`config.mk`:
```
export PLATFORM = asap7
export DESIGN_NAME = execute_memory_register
export DESIGN_NICKNAME = d
export VERILOG_FILES = /design/src/rtl/execute_memory_register_pkg.sv /design/src/rtl/execute_memory_register_pipeline_reg.sv /design/src/rtl/execute_memory_register.sv
export SDC_FILE = /design/constraint.sdc
export NUM_CORES = 1
export LEC_CHECK = 0
export ABC_AREA = 1
export ABC_CLOCK_PERIOD_IN_PS = 379
export BUFFER_PORTS_ARGS = -buffer_cell BUFx2_ASAP7_75t_R
export CORE_UTILIZATION = 49
export CORNER = WC
export DETAILED_ROUTE_END_ITERATION = 6
export MAX_ROUTING_LAYER = M5
export PLACE_DENSITY_LB_ADDON = 0.05
export SETUP_SLACK_MARGIN = 5.0
export SYNTH_ARGS = -nofsm -noshare
export SYNTH_HDL_FRONTEND = slang
export SYNTH_SLANG_ARGS = --single-unit
```
`constraint.sdc`:
```
# times in ps, capacitances in fF
create_clock -name clk -period 379 [get_ports clk]
set_input_delay 18.95 -clock clk [delete_from_list [all_inputs] [get_ports clk]]
set_output_delay 18.95 -clock clk [all_outputs]
set_load 5 [all_outputs]
```
`src/rtl/execute_memory_register_pkg.sv`:
```
// Shared processor package for the EX/MEM pipeline boundary.
// Holds the datapath widths and the packed layouts of the control and data
// bundles that cross from execute into memory.
package execute_memory_register_pkg;

  localparam int DATA_W     = 32;
  localparam int REG_ADDR_W = 4;
  localparam int COUNT_W    = 32;

  typedef struct packed {
    logic valid;
    logic pc_src;
    logic reg_write;
    logic mem_write;
    logic mem_to_reg;
  } ctrl_t;

  typedef struct packed {
    logic [DATA_W-1:0]     alu_out;
    logic [DATA_W-1:0]     write_data;
    logic [REG_ADDR_W-1:0] wa3;
  } data_t;

  // An annulled instruction must not redirect the PC or change
  // architectural state, so its side-effecting controls are forced low.
  // MemtoReg only steers the writeback mux and is passed through untouched.
  function automatic ctrl_t qualify_ctrl(input logic valid,
                                         input logic pc_src,
                                         input logic reg_write,
                                         input logic mem_write,
                                         input logic mem_to_reg);
    ctrl_t c;
    c.valid      = valid;
    c.pc_src     = pc_src & valid;
    c.reg_write  = reg_write & valid;
    c.mem_write  = mem_write & valid;
    c.mem_to_reg = mem_to_reg;
    return c;
  endfunction

endpackage

```
`src/rtl/execute_memory_register_pipeline_reg.sv`:
```
// pipeline_reg: generic pipeline flop stage.
// Ports:
//   clk  - rising-edge clock
//   rst  - asynchronous active-low reset, clears q
//   en   - load d into q
//   clr  - synchronous clear of q; wins over en
//   d, q - WIDTH-bit data in / registered out
module pipeline_reg #(
  parameter int WIDTH = 1
) (
  input  logic             clk,
  input  logic             rst,
  input  logic             en,
  input  logic             clr,
  input  logic [WIDTH-1:0] d,
  output logic [WIDTH-1:0] q
);

  logic [WIDTH-1:0] q_reg;

  always_ff @(posedge clk or negedge rst) begin
    if (!rst) begin
      q_reg <= '0;
    end else if (clr) begin
      q_reg <= '0;
    end else if (en) begin
      q_reg <= d;
    end
  end

  assign q = q_reg;

endmodule

```
`src/rtl/execute_memory_register.sv`:
```
// execute_memory_register: EX/MEM pipeline register with retirement and
// taken-branch counters.
// Ports:
//   clk, rst            - clock, asynchronous active-low reset
//   StallM, FlushM      - hold / bubble controls (flush wins over stall)
//   ValidE              - execute stage holds a real instruction
//   PCSrcECU, RegWriteECU, MemWriteECU, MemtoRegE, BranchTakenE - EX controls
//   ALUResultE, WriteDataE, WA3E - EX data fields
//   PCSrcM, RegWriteM, MemWriteM, MemtoRegM, ValidM - registered controls
//   ALUOutM, WriteDataM, WA3M    - registered data fields
//   RetiredCount, BranchCount    - instructions / taken branches advanced
module execute_memory_register
  import execute_memory_register_pkg::*;
(
  input  logic                  clk,
  input  logic                  rst,
  input  logic                  StallM,
  input  logic                  FlushM,
  input  logic                  ValidE,
  input  logic                  PCSrcECU,
  input  logic                  RegWriteECU,
  input  logic                  MemWriteECU,
  input  logic                  BranchTakenE,
  input  logic                  MemtoRegE,
  input  logic [DATA_W-1:0]     ALUResultE,
  input  logic [DATA_W-1:0]     WriteDataE,
  input  logic [REG_ADDR_W-1:0] WA3E,
  output logic                  PCSrcM,
  output logic                  RegWriteM,
  output logic                  MemWriteM,
  output logic                  MemtoRegM,
  output logic                  ValidM,
  output logic [DATA_W-1:0]     ALUOutM,
  output logic [DATA_W-1:0]     WriteDataM,
  output logic [REG_ADDR_W-1:0] WA3M,
  output logic [COUNT_W-1:0]    RetiredCount,
  output logic [COUNT_W-1:0]    BranchCount
);

  localparam int CTRL_W = $bits(ctrl_t);
  localparam int DATA_BUNDLE_W = $bits(data_t);

  logic  load;
  ctrl_t ctrl_d;
  ctrl_t ctrl_q;
  data_t data_d;
  data_t data_q;

  logic [COUNT_W-1:0] retired_count_reg;
  logic [COUNT_W-1:0] retired_count_next;
  logic [COUNT_W-1:0] branch_count_reg;
  logic [COUNT_W-1:0] branch_count_next;

  // A flush alone (or with stall) is a bubble, never a load.
  assign load = ~FlushM & ~StallM;

  assign ctrl_d = qualify_ctrl(ValidE, PCSrcECU, RegWriteECU, MemWriteECU, MemtoRegE);

  assign data_d.alu_out    = ALUResultE;
  assign data_d.write_data = WriteDataE;
  assign data_d.wa3        = WA3E;

  // Controls are cleared on flush; since clear beats enable inside the
  // stage, flush+stall still produces a bubble.
  pipeline_reg #(.WIDTH(CTRL_W)) u_ctrl_reg (
    .clk (clk),
    .rst (rst),
    .en  (~StallM),
    .clr (FlushM),
    .d   (ctrl_d),
    .q   (ctrl_q)
  );

  // Data fields keep their old contents through a bubble.
  pipeline_reg #(.WIDTH(DATA_BUNDLE_W)) u_data_reg (
    .clk (clk),
    .rst (rst),
    .en  (load),
    .clr (1'b0),
    .d   (data_d),
    .q   (data_q)
  );

  always_comb begin
    retired_count_next = retired_count_reg;
    branch_count_next  = branch_count_reg;
    if (load && ValidE) begin
      retired_count_next = retired_count_reg + COUNT_W'(1);
      if (BranchTakenE) begin
        branch_count_next = branch_count_reg + COUNT_W'(1);
      end
    end
  end

  always_ff @(posedge clk or negedge rst) begin
    if (!rst) begin
      retired_count_reg <= '0;
      branch_count_reg  <= '0;
    end else begin
      retired_count_reg <= retired_count_next;
      branch_count_reg  <= branch_count_next;
    end
  end

  assign ValidM       = ctrl_q.valid;
  assign PCSrcM       = ctrl_q.pc_src;
  assign RegWriteM    = ctrl_q.reg_write;
  assign MemWriteM    = ctrl_q.mem_write;
  assign MemtoRegM    = ctrl_q.mem_to_reg;
  assign ALUOutM      = data_q.alu_out;
  assign WriteDataM   = data_q.write_data;
  assign WA3M         = data_q.wa3;
  assign RetiredCount = retired_count_reg;
  assign BranchCount  = branch_count_reg;

endmodule

```
Word level (Yosys, flattened, before mapping)
Index checks and enable logic that the tools add are counted.
Storage, ports and cells
  output and inout port bits: 137
  logic and storage cells: 17
  input bits: 78
  bits in registers: 137
Operators by class
  bitwise gates (word level): 6
  add/sub/neg operators: 2
  equal/unequal tests: 1
  muxes and demuxes: 2
  reductions and logical operators: 2
Operators with widths (count)
  $add 32x1->32 const B: 2
  $mux 5: 2
  $and 1x1->1: 4
  $ne 2x1->1 const B: 1
  $not 1->1: 2
  $reduce_and 2->1: 1
  $logic_and 1x1->1: 1

Depth between registers and ports, before layout
  word-level depth: 4
  gate-level depth with buffers: 8
  gate-level depth less buffers: 8

By module
From an unflattened synthesis, not the netlist that was laid out.
Second synthesis, totals
  cell total of the unflattened synthesis: 853
  area total of the unflattened synthesis: 121.116 µm²
By module, submodules not included
  execute_memory_register: area an instance 61.819 µm², seq. area each 24.261 µm², cells an instance 457, instances 1
  pipeline_reg (u_data_reg): area an instance 54.777 µm², seq. area each 25.777 µm², cells an instance 365, instances 1
  pipeline_reg (u_ctrl_reg): area an instance 4.520 µm², seq. area each 1.895 µm², cells an instance 31, instances 1

Worst setup path after synthesis
Ideal clock, no wire load.
  kind: flip-flop to flip-flop
  start: reg branch_count_reg[1] (netlist: BranchCount[1])
  end: reg branch_count_reg[23] (netlist: BranchCount[23])
  required time: 344.2 ps
  cell stages (with the launch flop): 7
  buffers on the path: 0
  path slack: -15.4 ps
  period minus slack after synthesis: 394.4 ps
  library setup time: 34.8 ps
  arrival: 359.6 ps
  path through: DFFASRHQNx1 > NOR2x1 > NAND2x2 > NOR2x1 > NAND2x2 > NOR2x1 > XOR2x2
On the way
  word-level cells in the longest chain between the ends: 1
RTL lines
  start: declaration: RTL line execute_memory_register.sv:51  | logic [COUNT_W-1:0] branch_count_reg;
  start signal: assignment: RTL line execute_memory_register.sv:101  | branch_count_reg <= branch_count_next;
  $add 32x1->32: RTL line execute_memory_register.sv:90  | branch_count_next = branch_count_reg + COUNT_W'(1);
No other way between the ends.
A chain may end at the register's enable or synchronous reset.

Worst setup path in the final report
  start: reg branch_count_reg[6] (netlist: BranchCount[6])
  end: reg branch_count_reg[20] (netlist: BranchCount[20])
Same word-level chain as after synthesis.

==> run_results.csv <==
group,metric,value,unit
floorplanning,rows,54,
logic_synthesis,yosysWarnings,1,
drt,vias_per_cell,5.74,
run,drv_cap,0,
pwr,power_density,6050,nW/um^2
drt,wl_m4,312,um
clocking,cts_buffer_depth,2,
timing,fin_crit,369,ps
timing,tightest_slew,272,ps
drt,drt_pass1_iterations,4,
floorplanning,die_w,16.8,um
clocking,root_buffer,"BUFx4",
setup_path,worstSetupPathType,"register to register",
setup_path,worst_setup_path_start_kind,"register",
global_route,grt_use_total,14.6,%
floorplanning,fp.coreArea,215,sq um
placement,dp_cells,1259,
hold_path,hold_path.class,"input pin to register",
finish,area_growth,51.5,%
logic_synthesis,ys_ff_latch,137,
timing,period_share,97.4,%
finish,num_antenna_cells,0,
setup_path,crit_fanout,3,
pwr,irDropWorstVdd,0.00294,V
drt,drt_iter0_markers,141,
setup_path,endpoint_kind,"register",
timing,max_freq,2710,MHz
run_status,status,"completed",
drt,wl_per_cell,1.71,um
clocking,cts_tree,"built",
clocking,clock_latency,123,ps
drt,drc,0,
finish,final_util,75.6,%
clocking,cts_buffers,17,
logic_synthesis,synth_cell_types,27,
global_route,grt_pass1_wl,4100,um
timing,slew_headroom,14.9,%
timing,fin_worst_skew,8.70,ps
finish,fin_area,162,sq um
finish,mostFrequentLayoutCell,"BUFx2",
placement,gp_congestion,0.615,
placement,dpl-instance-area,135,sq um
clocking,clk_pin_slew,25,ps
drt,m3_length,1270,um
clocking,clock-sinks,137,
global_route,grt_pass1_vias,8398,
finish,mostFrequentLayoutCells,"BUFx2, NOR2x1, INVx1",
drt,drtAntennaViolNets,0,
floorplanning,fp.dieH,16.8,um
timing,hold_viol,0,
pwr,p_leak,1730,nW
timing,maxSlewViolCount,0,
finish,instances_no_fill,1574,
floorplanning,io_pins,215,
logic_synthesis,postSynthAreaPerCell,0.141,sq um
timing,rsz0062_at_grt,"true",
placement,dpl.hpwl,1740,um
logic_synthesis,seq_area_frac_synth,48.4,%
drt,vias,9036,
global_route,grt_overflow,0,
timing,hold_slack,6.70,ps
floorplanning,dieArea,282,sq um
finish,nets,1531,
logic_synthesis,syn_area,107,sq um
setup_path,cp_data_required_time,468,ps
finish,largest_reg_flops,68,
setup_path,arrival,459,ps
placement,port-buffer-count,214,
drt,drt-total-wl,2690,um
global_route,grt_start_max_net_pins,92,
finish,drive_gt1_share,46.8,%
drt,top_layer,"M5",
drt,m2_length,1000,um
timing,setup_viol,0,
clocking,h-tree-depth,4,
floorplanning,start_util,49.9,%
logic_synthesis,netlist_instances,763,
-- power breakdown --
| part | internal [mW] | switching (mW) | leakage, nW |
|---|---|---|---|
| Clock | 0.166 | 0.151 | 94.0 |
| Combinational | 0.145 | 0.186 | 1330 |
| Sequential | 0.302 | 0.0310 | 313 |
| Total | 0.613 | 0.368 | 1730 |
-- final timing paths --
kind | slack (ps) | startpoint | end | depth (start not counted)
worst max register to register | 10 | BranchCount[6] | BranchCount[20] | 6
worst min register to register | 99 | BranchCount[24] | BranchCount[24] | 1
max in group asynchronous | 296 | rst | RetiredCount[4] | 5
worst max-delay path | 10 | BranchCount[6] | BranchCount[20] | 6
min in group asynchronous | 7 | rst | RetiredCount[17] | 5
worst min-delay path | 7 | ALUResultE[2] | u_data_reg.q[38] | 5
-- final cells by class --
class	instances	area (sq um)
inverter	155	6.84
fill	1043	52.5
clock buffer	18	3.44
tie	137	5.99
sequential	137	51.9
timing repair buffer	555	41.2
multi-input combinational	450	47.6
tap	108	3.15
clock inverter	14	2.26
-- synth_stat cells --
master,n,area [sq um]
NAND3x2,1,0.292
INVx1,152,6.65
NOR2x2,5,0.729
AND4x1,1,0.102
NOR3x1,8,1.28
NAND2x2,5,0.729
NAND2x1,66,5.77
OAI21x1,7,0.816
OR2x2,1,0.0875
AO32x1,3,0.350
AND3x1,4,0.350
OR4x1,1,0.102
DFFASRHQNx1,137,51.9
AO21x1,71,6.21
AOI21x1,4,0.467
BUFx2,19,1.39
AO22x1,1,0.131
NOR2x1,172,15.0
AND2x2,18,1.57
TIEHIx1,1,0.0437
BUFx6f,1,0.146
AOI22x1,1,0.146
NAND3x1,26,4.17
OR3x1,1,0.0875
INVx2,3,0.175
XOR2x2,50,8.02
OA21x2,4,0.408
-- through the flow --
stage               worst slack, ps  power [mW]  TNS, ps
CTS                            6.10       0.972        0
finish                         9.85       0.982        0
detailed placement             7.78       0.609        0
global route                  -4.30        1.01    -13.6
floorplan                     -10.7       0.521    -20.0
global placement               12.9       0.608        0
-- worst max-delay path: stages (launching register included) --
cell and delay (ps):
DFFASRHQNx1 103, NOR2x1 36, NAND2x1 34, NOR2x2 32
NAND3x1 46, NOR2x1 30, XOR2x2 52
-- kinds of logic (layout without fill, tap and decap cells) --
kind of cell	Yosys count	after routing	synth area share, %
other	1	137	0.0408
AO/OA/AOI/OAI	91	91	7.96
flip-flops	137	137	48.4
buffers and inverters	175	742	7.79
XOR/XNOR	50	50	7.48
AND/OR/NAND/NOR	309	309	28.3
-- routing by layer --
layer / global-route usage [%] / vias up
M4: 3.12 / 113
M7: - / -
M6: - / 0
M1: - / 3508
M3: 22.0 / 647
M2: 26.9 / 4768
M5: 3.33 / 0
-- timing repair --
| action | CTS | global route |
|---|---|---|
| setup endpoints to repair | 6 | 32 |
| hold buffers | 245 | 13 |
| setup buffers | 3 | 22 |
| pin swaps | 0 | 36 |
| endpoints found under the hold margin | 140 | 13 |
Note: power is estimated with default switching activity, not from simulation.
